<file path="src/rtl/pipeline_hazard_ctrl_pkg.sv">
// Shared pipeline package: mult/div FSM state encoding, default unit
// latencies and the counter width used by the hazard controller.
package pipeline_hazard_ctrl_pkg;

  localparam int MD_CNT_W       = 6;
  localparam int MULT_LAT_DEF   = 4;
  localparam int DIV_LAT_DEF    = 32;
  localparam int MD_LAT_MIN     = 2;
  localparam int MD_LAT_MAX     = 63;

  typedef enum logic {
    MD_IDLE = 1'b0,
    MD_BUSY = 1'b1
  } md_state_e;

  // Counter preload for a freshly issued op. The unit is busy for exactly
  // `lat` cycles, with the last one at count zero, hence lat - 1.
  function automatic logic [MD_CNT_W-1:0] md_load_val(input logic op_div,
                                                      input int   mult_lat,
                                                      input int   div_lat);
    int lat;
    lat = op_div ? div_lat : mult_lat;
    return MD_CNT_W'(lat - 1);
  endfunction

endpackage

</file>
<file path="src/rtl/pipeline_hazard_ctrl_counter.sv">
// md_latency_counter: 6-bit down-counter for the mult/div latency.
// Ports:
//   clk        clock
//   rst_n      synchronous active-low reset (count -> 0)
//   load_i     load load_val_i (has priority over dec_i)
//   load_val_i preload value
//   dec_i      decrement by one (held at zero, never wraps)
//   zero_o     count is zero
module md_latency_counter
  import pipeline_hazard_ctrl_pkg::*;
(
  input  logic                clk,
  input  logic                rst_n,
  input  logic                load_i,
  input  logic [MD_CNT_W-1:0] load_val_i,
  input  logic                dec_i,
  output logic                zero_o
);

  logic [MD_CNT_W-1:0] cnt_q, cnt_d;

  always_comb begin
    cnt_d = cnt_q;
    if (load_i) begin
      cnt_d = load_val_i;
    end else if (dec_i && (cnt_q != '0)) begin
      cnt_d = cnt_q - 1'b1;
    end
  end

  always_ff @(posedge clk) begin
    if (!rst_n) begin
      cnt_q <= '0;
    end else begin
      cnt_q <= cnt_d;
    end
  end

  assign zero_o = (cnt_q == '0);

endmodule

</file>
<file path="src/rtl/pipeline_hazard_ctrl.sv">
// pipeline_hazard_ctrl: stall/flush generation for a 5-stage pipeline plus
// sequencing of a multi-cycle mult/div unit.
// Ports:
//   clk, rst_n            clock, synchronous active-low reset
//   rsD, rtD, UsesRtD     ID source registers, rt-read qualifier
//   rwE, MemtoRegE        EX destination register, EX holds a load
//   PCSrcE                taken branch/jump resolved in EX
//   MdStartD, MdOpD       ID holds mult (0) / div (1)
//   MdReadD               ID holds mfhi/mflo
//   StallF, StallD        hold PC, hold IF/ID
//   FlushD, FlushE        clear IF/ID, clear ID/EX (bubble)
//   MdIssue               start pulse to the mult/div unit
//   MdBusy, MdDone        unit busy, one-cycle completion pulse
//
// state   | meaning
// --------+---------------------------------------------------------
// MD_IDLE | unit free; a mult/div in ID may issue
// MD_BUSY | op in flight; counter runs down, MdDone at count zero
module pipeline_hazard_ctrl
  import pipeline_hazard_ctrl_pkg::*;
#(
  parameter int MULT_LAT = MULT_LAT_DEF,
  parameter int DIV_LAT  = DIV_LAT_DEF
) (
  input  logic       clk,
  input  logic       rst_n,
  input  logic [4:0] rsD,
  input  logic [4:0] rtD,
  input  logic       UsesRtD,
  input  logic [4:0] rwE,
  input  logic       MemtoRegE,
  input  logic       PCSrcE,
  input  logic       MdStartD,
  input  logic       MdOpD,
  input  logic       MdReadD,
  output logic       StallF,
  output logic       StallD,
  output logic       FlushD,
  output logic       FlushE,
  output logic       MdIssue,
  output logic       MdBusy,
  output logic       MdDone
);

  md_state_e           state_q, state_d;
  logic                cnt_load, cnt_dec, cnt_zero;
  logic [MD_CNT_W-1:0] cnt_load_val;

  logic load_use;
  logic md_stall;
  logic busy;

  assign busy = (state_q == MD_BUSY);

  // Register 0 is hardwired, so a load "to r0" never creates a dependency.
  assign load_use = MemtoRegE && (rwE != 5'd0) &&
                    ((rwE == rsD) || (UsesRtD && (rwE == rtD)));

  // A second mult/div or an mfhi/mflo must wait in ID until the unit has
  // gone idle; this holds through the MdDone cycle as well.
  assign md_stall = busy && (MdStartD || MdReadD);

  assign cnt_load_val = md_load_val(MdOpD, MULT_LAT, DIV_LAT);

  md_latency_counter u_cnt (
    .clk        (clk),
    .rst_n      (rst_n),
    .load_i     (cnt_load),
    .load_val_i (cnt_load_val),
    .dec_i      (cnt_dec),
    .zero_o     (cnt_zero)
  );

  always_ff @(posedge clk) begin
    if (!rst_n) begin
      state_q <= MD_IDLE;
    end else begin
      state_q <= state_d;
    end
  end

  always_comb begin
    state_d  = state_q;
    StallF   = 1'b0;
    StallD   = 1'b0;
    FlushD   = 1'b0;
    FlushE   = 1'b0;
    MdIssue  = 1'b0;
    MdBusy   = 1'b0;
    MdDone   = 1'b0;
    cnt_load = 1'b0;
    cnt_dec  = 1'b0;

    if (rst_n) begin
      // Pipeline control: branch beats load-use beats mult/div wait.
      if (PCSrcE) begin
        FlushD = 1'b1;
        FlushE = 1'b1;
      end else if (load_use || md_stall) begin
        StallF = 1'b1;
        StallD = 1'b1;
        FlushE = 1'b1;
      end

      unique case (state_q)
        MD_IDLE: begin
          // In IDLE md_stall is zero, so StallD here can only come from a
          // load-use; gating on it keeps a held instruction from issuing twice.
          if (MdStartD && !PCSrcE && !load_use) begin
            MdIssue  = 1'b1;
            cnt_load = 1'b1;
            state_d  = MD_BUSY;
          end
        end
        MD_BUSY: begin
          MdBusy = 1'b1;
          if (cnt_zero) begin
            MdDone  = 1'b1;
            state_d = MD_IDLE;
          end else begin
            cnt_dec = 1'b1;
          end
        end
        default: state_d = MD_IDLE;
      endcase
    end
  end

endmodule

</file>
<file path="config.mk">
export PLATFORM = ihp-sg13g2
export DESIGN_NAME = pipeline_hazard_ctrl
export DESIGN_NICKNAME = d
export VERILOG_FILES = /design/src/rtl/pipeline_hazard_ctrl_pkg.sv /design/src/rtl/pipeline_hazard_ctrl_counter.sv /design/src/rtl/pipeline_hazard_ctrl.sv
export SDC_FILE = /design/constraint.sdc
export NUM_CORES = 1
export LEC_CHECK = 0
export BUFFER_PORTS_ARGS = -buffer_cell sg13g2_buf_2
export CAP_MARGIN = 20
export CORE_AREA = 18 18 81 84
export DETAILED_ROUTE_END_ITERATION = 12
export DIE_AREA = 0 0 99 102
export SLEW_MARGIN = 25
export SYNTH_ARGS = -nofsm -noshare
export SYNTH_HDL_FRONTEND = slang
export SYNTH_SLANG_ARGS = --single-unit
</file>
<file path="constraint.sdc">
create_clock -name clk -period 1 [get_ports clk]
set_input_delay 0.05 -clock clk [delete_from_list [all_inputs] [get_ports clk]]
set_output_delay 0.05 -clock clk [all_outputs]
set_load 0.1 [all_outputs]
</file>
* Yosys cells after proc, flatten, opt, wreduce, memory -nomap -nowiden
Cells that the tools add are included.
** Operators by class
- Add/subtract/negate cells :: 2
- Muxes and demuxes :: 22
- Equality and inequality tests :: 2
- Reductions and logical operators :: 16
- Bitwise logic cells :: 1
** Operators by type and width (number)
- 1-bit two-way mux :: 18
- 6-bit two-way mux :: 3
- 6-bit by 1-bit subtractor with 6-bit output (second input constant) :: 2
- 5-bit == test :: 2
- 1-bit logical AND :: 7
- 6-bit zero test :: 1
- 6-bit nonzero test :: 1
- 5-bit nonzero test :: 1
- 1-bit logical OR :: 3
- 1-bit zero test :: 2
- 1-bit one-hot mux with 2 select lines :: 1
- 2-bit nonzero test :: 1
- 1-bit NOT :: 1
** Storage, ports and cells
- Bits of input ports :: 23
- Output and inout port bits :: 7
- Register bits after elaboration :: 7
- Logic and storage cells :: 45

* Depth between registers and ports, before layout
Gate-level depths: netlist (run 1).
- Depth in word-level cells :: 10
- Mapped depth :: 6
- Depth with buffers taken out :: 5

* Hierarchy
Synthesis (run 1) repeated with hierarchy kept, for this count alone.
** Unflattened totals
- Cells, all modules :: 80
- Area, all modules :: 1104.9 um2
** By module, submodules not included
- md_latency_counter :: area an instance 673.1 um2, seq. area each 293.9 um2, times used 1, cells an instance 45
- pipeline_hazard_ctrl :: area an instance 431.8 um2, seq. area each 49.0 um2, times used 1, cells an instance 35

* Worst setup path before layout (run 1)
OpenSTA, ideal clock, no wires.
- Kind :: input -> output
- Start point :: input rtD[4]
- End point :: output StallF
- Slack :: -729 ps
- Cell stages on the path :: 6
- Required time :: 950 ps
- Arrival :: 1679 ps
- Buffers on the path :: 1
- Cells stage by stage :: xor2_1 -> nor4_2 -> a22oi_1 -> or2_2 -> a21oi_1 -> buf_1
** On the way
- Cells in the longest elaborated chain, start to end :: 8
** Ends and longest elaborated chain
- start, declared :: RTL line pipeline_hazard_ctrl.sv:28 : input logic [4:0] rtD,
- 5-bit == test :: RTL line pipeline_hazard_ctrl.sv:57 : ((rwE == rsD) || (UsesRtD && (rwE == rtD)));
- 1-bit logical AND :: RTL line pipeline_hazard_ctrl.sv:57
- 1-bit logical OR :: RTL line pipeline_hazard_ctrl.sv:57
- 1-bit logical AND :: RTL line pipeline_hazard_ctrl.sv:56 : assign load_use = MemtoRegE && (rwE != 5'd0) &&
- 1-bit logical OR :: RTL line pipeline_hazard_ctrl.sv:99 : end else if (load_use || md_stall) begin
- 1-bit two-way mux (3 in a row)
- end, declared :: RTL line pipeline_hazard_ctrl.sv:36 : output logic StallF,
No other way between the ends.

* Worst setup path after layout (run 1)
- Start point :: register u_cnt.cnt_q[0]
- End point :: register u_cnt.cnt_q[3]
** On the way
- Cells in the longest elaborated chain, start to end :: 6
- Elaborated cells on any way between the ends :: 10
- Classes of those cells :: add/sub: 1; mux: 5; reduce/logical: 4
** Ends and longest elaborated chain
- start, declared :: RTL line pipeline_hazard_ctrl_counter.sv:20 : logic [MD_CNT_W-1:0] cnt_q, cnt_d;
- start signal, assigned :: RTL line pipeline_hazard_ctrl_counter.sv:35 : cnt_q <= cnt_d;
- parallel branches: the longest is 6 deep, another holds 6-bit by 1-bit subtractor with 6-bit output
Several ways; the timed one is not identified. The select of a mux whose other input is x is not followed.
A chain may end at the register's enable or synchronous reset.

==> impl.org, run 1 <==
** Placed design
- The count of buffers added on input and output ports is 29.
- Setup slack after placement :: -0.03535 ns
- At the end of routability-driven placement, the weighted congestion stood at 0.5690.
- Final HPWL DP :: 2387 um

** Timing
- Min Hold Slack :: 0.08713 ns
- The number of pins with negative max-slew slack in the final report was 0.
- At the pin with the least slew margin, the transition time is 0.2163 ns.
- After layout, the worst setup slack is -0.03847 ns.
- Setup repair after global routing missed its margin :: true
- Time the final worst path needs with I/O delays and setup :: 1.038 ns
- Total setup violations reported at the end of the flow :: 5
- For this run, the top clock speed supported by timing is 0.9630 GHz.
- Slew HR :: 0.9137
- The count of final hold-check violations came to 0.
- The number of max-fanout violations in the final report is 0.
- In the finished design, the share of the clock period the worst path needs comes to 1.038.
- Between clock sinks in the finished design, the worst skew comes to 0.005058 ns.

** Setup path
- Setup slack on the worst flop-to-flop path :: -0.04 ns
- Launching point of the worst reg2reg path :: u_cnt.cnt_q[0]
- Startpoint of the worst setup timing path :: u_cnt.cnt_q[0]
- Capture point of the worst path :: u_cnt.cnt_q[3]
- The endpoint identified for the worst register-to-register timing path is u_cnt.cnt_q[3].
- STA classifies the critical path endpoint as a flop.
- Type of element launching the critical path :: flop
- Number of cells on the worst reg-to-reg path :: 7
- Data required time at the worst endpoint :: 1.02 ns
- In this run the worst path has a maximum fanout of 4.
- By startpoint and endpoint, the worst setup path is classified as flop to flop.
- Arrival time of data at the critical path endpoint :: 1.06 ns

** Cells and area
- Commonest non-fill, non-tap cells in the layout :: sg13g2_buf_2 (27), sg13g2_buf_1 (20), sg13g2_xor2_1 (9)
- 0 antenna diodes ended up in the layout.
- Fraction of final layout cells with drive strength greater than 1 :: 0.4135
- FILL cells :: 257
- The net count of the finished layout is 157.
- Area growth from synthesis to final layout :: 89.07%
- Leaving out fill and tap cells, the most frequent cell in the layout is sg13g2_buf_2.

** Global route
- First-pass GRT wire length :: 4680 um
- Across every metal layer, demand over resource in global routing totals 0.04172.
- Vias in the first global route :: 705
- Entering global routing, the biggest net connects 9 pins.
- Summed over all layers, the global routing overflow is 0.
- Number of antenna violations at the first check in global routing :: 0

** Clock network
- Clock-pin slew was measured on the worst setup and hold paths at 0.05 ns.
- CTS saw 7 sinks.
- H-tree depth :: 1
- At the later pin of the worst-skew pair, clock insertion delay measures 0.15 ns.
- Clock tree from TritonCTS :: done
- Number of buffers created by CTS :: 3
- Root Buffer :: sg13g2_buf_2
- The longest clock path from root to sink contains 2 buffers.
- For this design, the CTS-stage hold fixing added 0 buffers.

** Drt
- The detail route stage leaves a number of antenna-violating nets equal to 0.
- For this block, the initial DRC count from the detailed router was 56.
- 1st-pass router iterations :: 4
- In the routed layout, each cell is associated on average with a via count of 5.113.
- Via count :: 680
- Average routed wire per standard cell :: 23.53 um
- For this block, the routed nets add up to 3130 um of wire.
- Drt drc :: 0

** Floorplanning
- Initial cell density of the core :: 0.2525
- In this run the standard cell core region covers 4010 um2.
- The die covers 10100 um2.
- 30 I/O pins were placed.
- Die height :: 102 um
- Chip Width :: 99 um
- The initialized floorplan defines 17 standard-cell rows.
- For this floorplan the total number of well-tap instances is 0.

** Pwr
- Pleak :: 146.7 nW
- After layout, the design draws a total of 857.0 uW.
- IR analysis of the VDD net gives a maximum drop of 0.001918 V.
- Dividing total power by cell area gives a power density of 447.7 nW/um2.

** Flow run
- Across the run, the number of max-cap violations was 0.

** Logic synthesis
- Dividing the synthesized area by the synthesized cell count gives 14.46 um2.
- Synth warn :: 1
- Number of distinct library cells after synthesis :: 24
- The most used flip-flop cell after synthesis is sg13g2_dfrbpq_1.
- Count of mapped cells out of synthesis :: 70
- Fraction of the yosys area taken by sequential cells :: 0.3387
- The synthesized design contains 7 register bits.
- Cell area after synthesis :: 1012 um2

** Status
- The checks that failed: setup timing.
- The flow ran to the end, but the final reports show violations.

** Min path
- Worst hold path class :: input pin to flop
[critical path: stages (launching register included)]
cell and delay [ns]:
sg13g2_dfrbpq_1 0.18, sg13g2_or4_1 0.25, sg13g2_buf_1 0.10, sg13g2_nor2_2 0.07, sg13g2_buf_2 0.10, sg13g2_nor2_1 0.05
sg13g2_a21oi_1 0.09, sg13g2_a221oi_1 0.08
[timing repair]
item	CTS	global route
pin swaps	13	17
gates resized for setup	8	16
setup endpoints to repair	7	11
setup buffers	5	10
cloned	0	0
[cells in the mapped netlist (2+ instances only)]
cell type	number	area, um2
sg13g2_inv_1	3	16.33
sg13g2_a21oi_1	8	72.58
sg13g2_or3_1	2	25.40
sg13g2_or4_1	2	29.03
sg13g2_nand2_1	3	21.77
sg13g2_nor2_1	8	58.06
sg13g2_dfrbpq_1	7	342.9
sg13g2_xnor2_1	2	29.03
sg13g2_xor2_1	9	130.6
sg13g2_o21ai_1	4	36.29
sg13g2_a221oi_1	4	58.06
sg13g2_and2_1	4	36.29
sg13g2_nor3_1	3	27.22
[where the power goes]
part	internal, mW	switching, mW
registers	0.409	0.00931
logic	0.157	0.154
clock network	0.0622	0.0651
[layer usage]
metal	vias to the layer above	routed length [um]	GRT usage
Metal5	-	0	0
Metal2	289	1804	0.1067
Metal1	375	-	-
Metal4	0	81	0
Metal3	16	1244	0.06429
[logic make-up after synthesis]
group	after synthesis	share of synthesized area
flip-flops	7	0.3387
buffers and inverters	4	0.02330
other	1	0.007169
AO/OA/AOI/OAI	17	0.1756
AND/OR/NAND/NOR	30	0.2975
XOR/XNOR	11	0.1577
[cell type report]
cell class,count,area [um2],share of cell area
flip-flops and latches,7,346.6,0.1810
repair buffers,54,772.9,0.4038
multi-input cells,58,693.1,0.3621
clock inverters,1,5.443,0.002844
clock buffers,3,27.22,0.01422
inverters,3,18.14,0.009479
tie cells,7,50.80,0.02654
[stage by stage]
stage / cells / utilization / setup TNS (ns) / area (um2)
2_1_floorplan: 76 / - / -0.2101 / 1089
3_3_place_gp: 117 / 0.3968 / -0.02268 / 1591
4_1_cts: 126 / 0.4312 / -0.1007 / 1729
6_report: 133 / 0.4774 / -0.1125 / 1914
5_1_grt: 133 / 0.4774 / -0.6221 / 1914
3_5_place_dp: 117 / 0.3968 / -0.1336 / 1591
[worst min path at each step]
stage | startpoint | endpoint | slack, ns | depth (start not counted)
floorplan | rst_n | u_cnt.cnt_q[5] | 0.15 | 1
global placement | rst_n | u_cnt.cnt_q[5] | 0.25 | 2
detailed placement | rst_n | u_cnt.cnt_q[5] | 0.25 | 2
CTS | rst_n | u_cnt.cnt_q[5] | 0.09 | 2
global route | rst_n | u_cnt.cnt_q[5] | 0.08 | 2
finish | rst_n | u_cnt.cnt_q[5] | 0.09 | 2
[registers in the layout (all words and copies together) (netlist names)]
register	cells
u_cnt.cnt_q	6
busy	1
No activity file was read; power rests on OpenSTA's default activity.
==> inputs of run 2 (changes only) <==
==> constraint.sdc (replaced) <==
create_clock -name clk -period 0.85 [get_ports clk]
set_input_delay 0.17 -clock clk [delete_from_list [all_inputs] [get_ports clk]]
set_output_delay 0.17 -clock clk [all_outputs]
set_load 0.1 [all_outputs]
==> impl.org, run 2 (synthesis gave the netlist of run 1 again) <==
** Status
- The flow ran to the end, but the final reports show violations.
- Violations in the final reports :: setup timing

** Drt
- The vias per cell is 5.074 (-0.75%).
- The routed via count is 751 (+10%).
- The detailed-route wire length per cell came to 20.82 um (-12%).
- Number of routed nets with antenna violations :: 0 (unchanged)
- Drt drc :: 0 (unchanged)
- The count of TritonRoute iterations in the first routing pass was 4 (unchanged).
- The post-detailed-routing wire length came to 3082 um (-1.5%).
- Drt first-iter violations :: 38 (-32%)

** Cells and area
- Area growth from synthesis to final layout :: 102.2%
- The flip-flop count of the largest register, all copies and words added came to 6 (unchanged).
- Commonest non-fill, non-tap cells in the layout :: sg13g2_buf_1 (36), sg13g2_buf_2 (25), sg13g2_xor2_1 (9), sg13g2_buf_16 (9), sg13g2_tiehi (7)
- Most frequent standard cell in the layout excluding fill and tap cells :: sg13g2_buf_1
- Ant diodes :: 0 (unchanged)
- Fraction of final layout cells with drive strength greater than 1 :: 0.3446 (-0.06894)
- The net total in the final layout came to 172 (+9.6%).
- The final standard cell area without fillers came to 2047 um2 (+6.9%).
- Register bank with the most flops :: u_cnt.cnt_q

** Setup path
- Critical path capture point type :: output port
- Number of cells on the worst reg-to-reg path :: 7 (unchanged)
- Endpoint of the worst register-to-register path :: u_cnt.cnt_q[1]
- Setup slack on the worst flop-to-flop path :: -0.23 ns (-0.19 ns)
- Critical setup path kind :: input pin to output port
- Tracing the worst setup path back leads to its startpoint at rwE[3].
- Data required time at the worst endpoint :: 0.68 ns (-0.34 ns)
- Launching point of the worst reg2reg path :: u_cnt.cnt_q[0]
- STA classifies the critical path startpoint as an input pin.
- CP Max Fanout :: 3 (-1)
- The arrival time at the worst endpoint was 1.04 ns (-0.02 ns).

** Timing
- Slew of the pin with the lowest slew margin :: 0.2167 ns (+0.0003657 ns)
- Setup repair after global routing missed its margin :: true
- Min Hold Slack :: 0.2716 ns (+0.1845 ns)
- The final setup violation count came to 13 (+8).
- Time the final worst path needs with I/O delays and setup :: 1.211 ns
- Static timing analysis puts the maximum clock frequency at 0.8259 GHz.
- Ratio of final minimum period to clock period :: 1.425
- The count of final hold-check violations is 0 (unchanged).
- Max-fanout violation count :: 0 (unchanged)
- Final worst setup slack :: -0.3608 ns (-0.3224 ns)
- Slew HR :: 0.9136 (about the same)
- Count of final max-slew check failures :: 0 (unchanged)
- The worst-case clock skew was 0.003462 ns (-0.001596 ns).

** Global route
- Number of antenna violations at the first check in global routing :: 0 (unchanged)
- Pin count of the biggest net entering global routing :: 9 (unchanged)
- First-pass GRT wire length :: 5011 um (+7.1%)
- Overall fraction of global-route tracks in use :: 0.04516 (+0.003442)
- Vias in the first global route :: 772 (+9.5%)
- The leftover overflow at the end of global routing is 0 (unchanged).

** Min path
- The worst hold path begins at rst_n.
- The tightest min-delay check is of the input pin to flop type.
- Count of cells along the worst hold path :: 3 (+1)
- For hold timing, the worst endpoint is u_cnt.cnt_q[5].

** Clock network
- Clock tree sinks :: 7 (unchanged)
- Clock tree from TritonCTS :: done
- Number of buffers created by CTS :: 3 (unchanged)
- H-tree depth :: 1 (unchanged)
- Reg clk slew, reported paths :: 0.05 ns (about the same)
- Buffers from clock root to sink, at most :: 2 (unchanged)
- The count of hold buffers inserted by post-cts repair is 0 (unchanged).
- The cell sitting at the root of the clock tree is a sg13g2_buf_2.
- Worst-Skew Late Latency :: 0.15 ns (about the same)

** Flow run
- Max-cap viol count :: 0 (unchanged)

** Floorplanning
- Chip Width :: 99 um (unchanged)
- Area of the core :: 4010 um2 (unchanged)
- Taps Inserted :: 0 (unchanged)
- The standard-cell row count was 17 (unchanged).
- The die area is 10100 um2 (unchanged).
- Die height :: 102 um (unchanged)
- The top-level I/O count is 30 (unchanged).
- The starting density of the core is 0.2525 (unchanged).

** Placed design
- Final weighted congestion in routability-driven placement :: 0.5683 (-0.12%)
- The sum of net half-perimeters after detailed placement was 2379 um (-0.31%).
- Placed standard-cell area :: 1722 um2 (+8.2%)
- The worst setup slack after placement is -0.4200 ns (-0.3847 ns).
- The number of buffers added on ports is 29 (unchanged).

** Pwr
- The peak supply drop is 0.002681 V (+40%).
- Power density cells :: 507.9 nW/um2 (+13%)
- Pleak :: 142.9 nW (-2.6%)
run 2: worst max-delay path by stage:
stage,endpoint,slack (ns),depth (start not counted)
after global routing,StallF,-0.41,7
after CTS,StallF,-0.37,7
final,StallF,-0.36,7
after global placement,StallF,-0.39,7
after detailed placement,StallF,-0.42,7
after floorplan,StallF,-0.59,6
run 2: worst max-delay path: stages:
cell	delay [ns]
sg13g2_buf_16	0.06
sg13g2_xor2_1	0.11
sg13g2_nor4_2	0.14
sg13g2_a22oi_1	0.08
sg13g2_or2_2	0.17
sg13g2_a21oi_2	0.17
sg13g2_buf_16	0.14
run 2: power by group:
group | total [mW] | switching [mW] | internal (mW)
logic | 0.402 | 0.189 | 0.213
registers | 0.487 | 0.00770 | 0.479
clock network | 0.151 | 0.0776 | 0.0732
total | 1.04 | 0.274 | 0.765
run 2: area by class of cell:
class | count | area [um2]
timing repair buffer | 69 | 916.3
sequential | 7 | 344.7
tie | 7 | 50.80
clock buffer | 3 | 27.22
fill | 238 | 1963
multi-input combinational | 58 | 685.8
inverter | 3 | 16.33
clock inverter | 1 | 5.443
run 2: per-layer routing:
| layer | GRT usage | wire, um | part of all wire | up-vias |
|---|---|---|---|---|
| Metal1 | - | - | - | 402 |
| Metal2 | 0.1218 | 1738 | 0.56 | 337 |
| Metal3 | 0.06466 | 1274 | 0.41 | 12 |
| Metal4 | 0 | 69 | 0.022 | 0 |
| Metal5 | 0 | 0 | 0 | - |
run 2: timing repair:
| item | CTS | global route |
|---|---|---|
| gates resized for setup | 12 | 8 |
| setup buffers | 12 | 4 |
| pin swaps | 16 | 11 |
| endpoints found under the setup margin | 13 | 13 |
run 2: metrics by stage:
stage	TNS [ns]	instances	power [mW]	utilization
3_3_place_gp	-3.554	132	0.8042	0.4294
2_1_floorplan	-2.669	76	0.6584	-
3_5_place_dp	-3.789	132	0.8130	0.4294
4_1_cts	-2.958	146	1.020	0.4882
6_report	-2.938	148	1.040	0.5104
5_1_grt	-3.888	148	1.100	0.5104
==> inputs of run 3 (changes only) <==
CELL_PAD_IN_SITES_DETAIL_PLACEMENT = 0   (was not set)
CELL_PAD_IN_SITES_GLOBAL_PLACEMENT = 1   (was not set)
PLACE_DENSITY_LB_ADDON = 0.1   (was not set)
==> impl.org, run 3 (synthesis gave the netlist of run 1 again) <==
** Min path
- The min-delay analysis places its worst path in the category input pin to flop.

** Pwr
- Sequential group share of total power :: 0.457 (-0.012)
- The clock share of power was 0.138 (-0.007).
- Net Sw Frac :: 0.2512 (-0.01272)
- Logic gate share of total power :: 0.405 (+0.019)
- P_int :: 798.0 uW (+4.3%)
- Pleak :: 133.6 nW (-6.5%)
- Power density cells :: 479.9 nW/um2 (-5.5%)
- The power spent charging and discharging nets was 267.7 uW (-2.4%).
- The peak supply drop is 0.006868 V (+160%).

** Floorplanning
- The number of tap cells added at floorplan is 0 (unchanged).
- Initial cell density of the core :: 0.2525 (unchanged)
- The top-level I/O count was 30 (unchanged).
- Die height :: 102 um (unchanged)
- Die area :: 10100 um2 (unchanged)
- The chip width is 99 um (unchanged).
- The standard-cell row count came to 17 (unchanged).
- The area of the core came to 4010 um2 (unchanged).

** Drt
- Via count :: 723 (-3.7%)
- 1st-pass router iterations :: 4 (unchanged)
- Metal2 WL :: 1951 um (+12%)
- Drt drc :: 0 (unchanged)
- The vias per cell was 4.757 (-6.3%).
- Number of routed nets with antenna violations :: 0 (unchanged)
- The detailed-route wire length per cell was 20.41 um (-2.0%).
- DR WL Metal3 :: 1093 um (-14%)
- Final wirelength :: 3102 um (+0.65%)
- The total Metal4 wirelength after detailed routing was 57 um (-17%).
- Uppermost metal layer occupied by signal nets :: Metal4
- The starting DRC count in detailed routing is 41 (+7.9%).

** Cells and area
- Ranked by flip-flop count, first place goes to u_cnt.cnt_q.
- The flip-flop count of the largest register, all copies and words added came to 6 (unchanged).
- Commonest non-fill, non-tap cells in the layout :: sg13g2_buf_1 (37), sg13g2_buf_2 (21), sg13g2_buf_16 (11)
- Compared with the post-synthesis result, the final layout area differs by 119.4%.
- Leaving out fill and tap cells, the most frequent cell in the layout is sg13g2_buf_1.
- The count of inserted antenna diode cells was 0 (unchanged).
- Post-layout net count :: 176 (+2.3%)
- The share of cells above drive strength 1 came to 0.3487 (+0.004090).
- Final cell area excluding filler cells :: 2221 um2 (+8.5%)

** Clock network
- Root Buffer :: sg13g2_buf_2
- The clock insertion delay at the later pin of the skew report came to 0.15 ns (about the same).
- Reg clk slew, reported paths :: 0.04 ns (about the same)
- The number of buffers added by the clock tree synthesis step came to 3 (unchanged).
- Clock tree sinks :: 7 (unchanged)
- H-tree depth :: 1 (unchanged)
- Clock tree from TritonCTS :: done
- The number of buffers between clock root and the deepest sink came to 2 (unchanged).
- The count of hold buffers inserted by post-cts repair is 0 (unchanged).

** Timing
- Time the final worst path needs with I/O delays and setup :: 1.200 ns (-0.01059 ns)
- Count of final max-slew check failures :: 0 (unchanged)
- TNS Setup :: -3.135 ns (-0.1978 ns)
- The final critical-path setup slack came to -0.3502 ns (+0.01059 ns).
- Ratio of final minimum period to clock period :: 1.412 (-0.01246)
- Hold Violations, Final :: 0 (unchanged)
- Max-fanout violation count :: 0 (unchanged)
- Fmax achieved :: 0.8332 GHz (+0.88%)
- Slew of the pin with the lowest slew margin :: 0.1694 ns (-0.04723 ns)
- Min Hold Slack :: 0.2721 ns (+0.0004620 ns)
- The worst-case clock skew came to 0.001057 ns (-0.002405 ns).
- Total setup violations reported at the end of the flow :: 13 (unchanged)
- The max-slew headroom at the worst pin came to 0.9324 (+0.01884).
- Setup repair after global routing missed its margin :: true

** Global route
- Vias in the first global route :: 787 (+1.9%)
- The largest net degree at the start of global routing is 7 (-2).
- The initial antenna violation count came to 0 (unchanged).
- First-pass GRT wire length :: 4939 um (-1.4%)
- The global router's overall resource usage is 0.04568 (+0.0005215).
- The leftover overflow at the end of global routing is 0 (unchanged).

** Placed design
- Number of port buffers :: 29 (unchanged)
- The area after detailed placement came to 1827 um2 (+6.1%).
- Final weighted congestion in routability-driven placement :: 0.4854 (-15%)
- Final HPWL DP :: 2555 um (+7.4%)

** Setup path
- The data required time at the worst endpoint was 0.68 ns (about the same).
- Arrival time of data at the critical path endpoint :: 1.03 ns (about the same)
- The worst setup path is launched from an input pin.
- CP Max Fanout :: 3 (unchanged)
- Critical path capture point type :: output port
- Critical setup path kind :: input pin to output port

** Status
- Violations in the final reports :: setup timing
- The run finished, with violations left.

** Flow run
- The number of max-cap violations was 0 (unchanged).
[run 3: power groups by stage]
stage               Clock [mW]  Sequential [mW]  Combinational [mW]
floorplan                    0            0.496               0.163
global placement             0            0.492               0.337
detailed placement           0            0.492               0.342
CTS                      0.151            0.487               0.397
global route             0.168            0.488               0.468
finish                   0.147            0.487               0.432
[run 3: final timing paths]
check                           depth (start not counted)  slack (ns)              to           start
worst max-delay path                                    8       -0.35          FlushE          rwE[3]
worst min-delay path                                    3        0.27  u_cnt.cnt_q[5]           rst_n
worst min register to register                          2        0.37  u_cnt.cnt_q[5]  u_cnt.cnt_q[5]
worst max register to register                          6       -0.20  u_cnt.cnt_q[4]  u_cnt.cnt_q[0]
[run 3: per-layer routing]
layer / track usage / vias up
Metal1: - / 412
Metal5: 0 / -
Metal4: 0 / 0
Metal2: 0.1260 / 301
Metal3: 0.06317 / 10
[run 3: worst max-delay path: stages]
cell	delay, ns
sg13g2_buf_16	0.06
sg13g2_xor2_1	0.11
sg13g2_nor4_2	0.15
sg13g2_a22oi_1	0.09
sg13g2_or2_2	0.16
sg13g2_buf_1	0.08
sg13g2_a21oi_2	0.10
sg13g2_buf_16	0.12
[run 3: metrics by stage]
step                      worst slack (ns)  cells  total power [mW]  utilization
after global routing               -0.4132    152             1.124       0.5538
after floorplan                    -0.5920     76            0.6584            -
after global placement             -0.3974    136            0.8284       0.4557
after CTS                          -0.3627    147             1.036       0.5172
after detailed placement           -0.4089    136            0.8348       0.4557
final                              -0.3502    152             1.066       0.5538
[run 3: what timing repair did]
| item | in CTS | in global routing |
|---|---|---|
| resized for setup | 14 | 10 |
| setup endpoints to repair | 13 | 13 |
| cloned | 0 | 0 |
| setup buffers | 7 | 5 |
| pin swaps | 17 | 12 |
[run 3: area by class of cell]
class	instances	area (um2)
Clock inverter	1	5.443
Sequential cell	7	344.7
Clock buffer	3	27.22
Timing Repair Buffer	73	1096
Tie cell	7	50.80
Multi-Input combinational cell	58	680.4
Inverter	3	16.33
Fill cell	241	1789
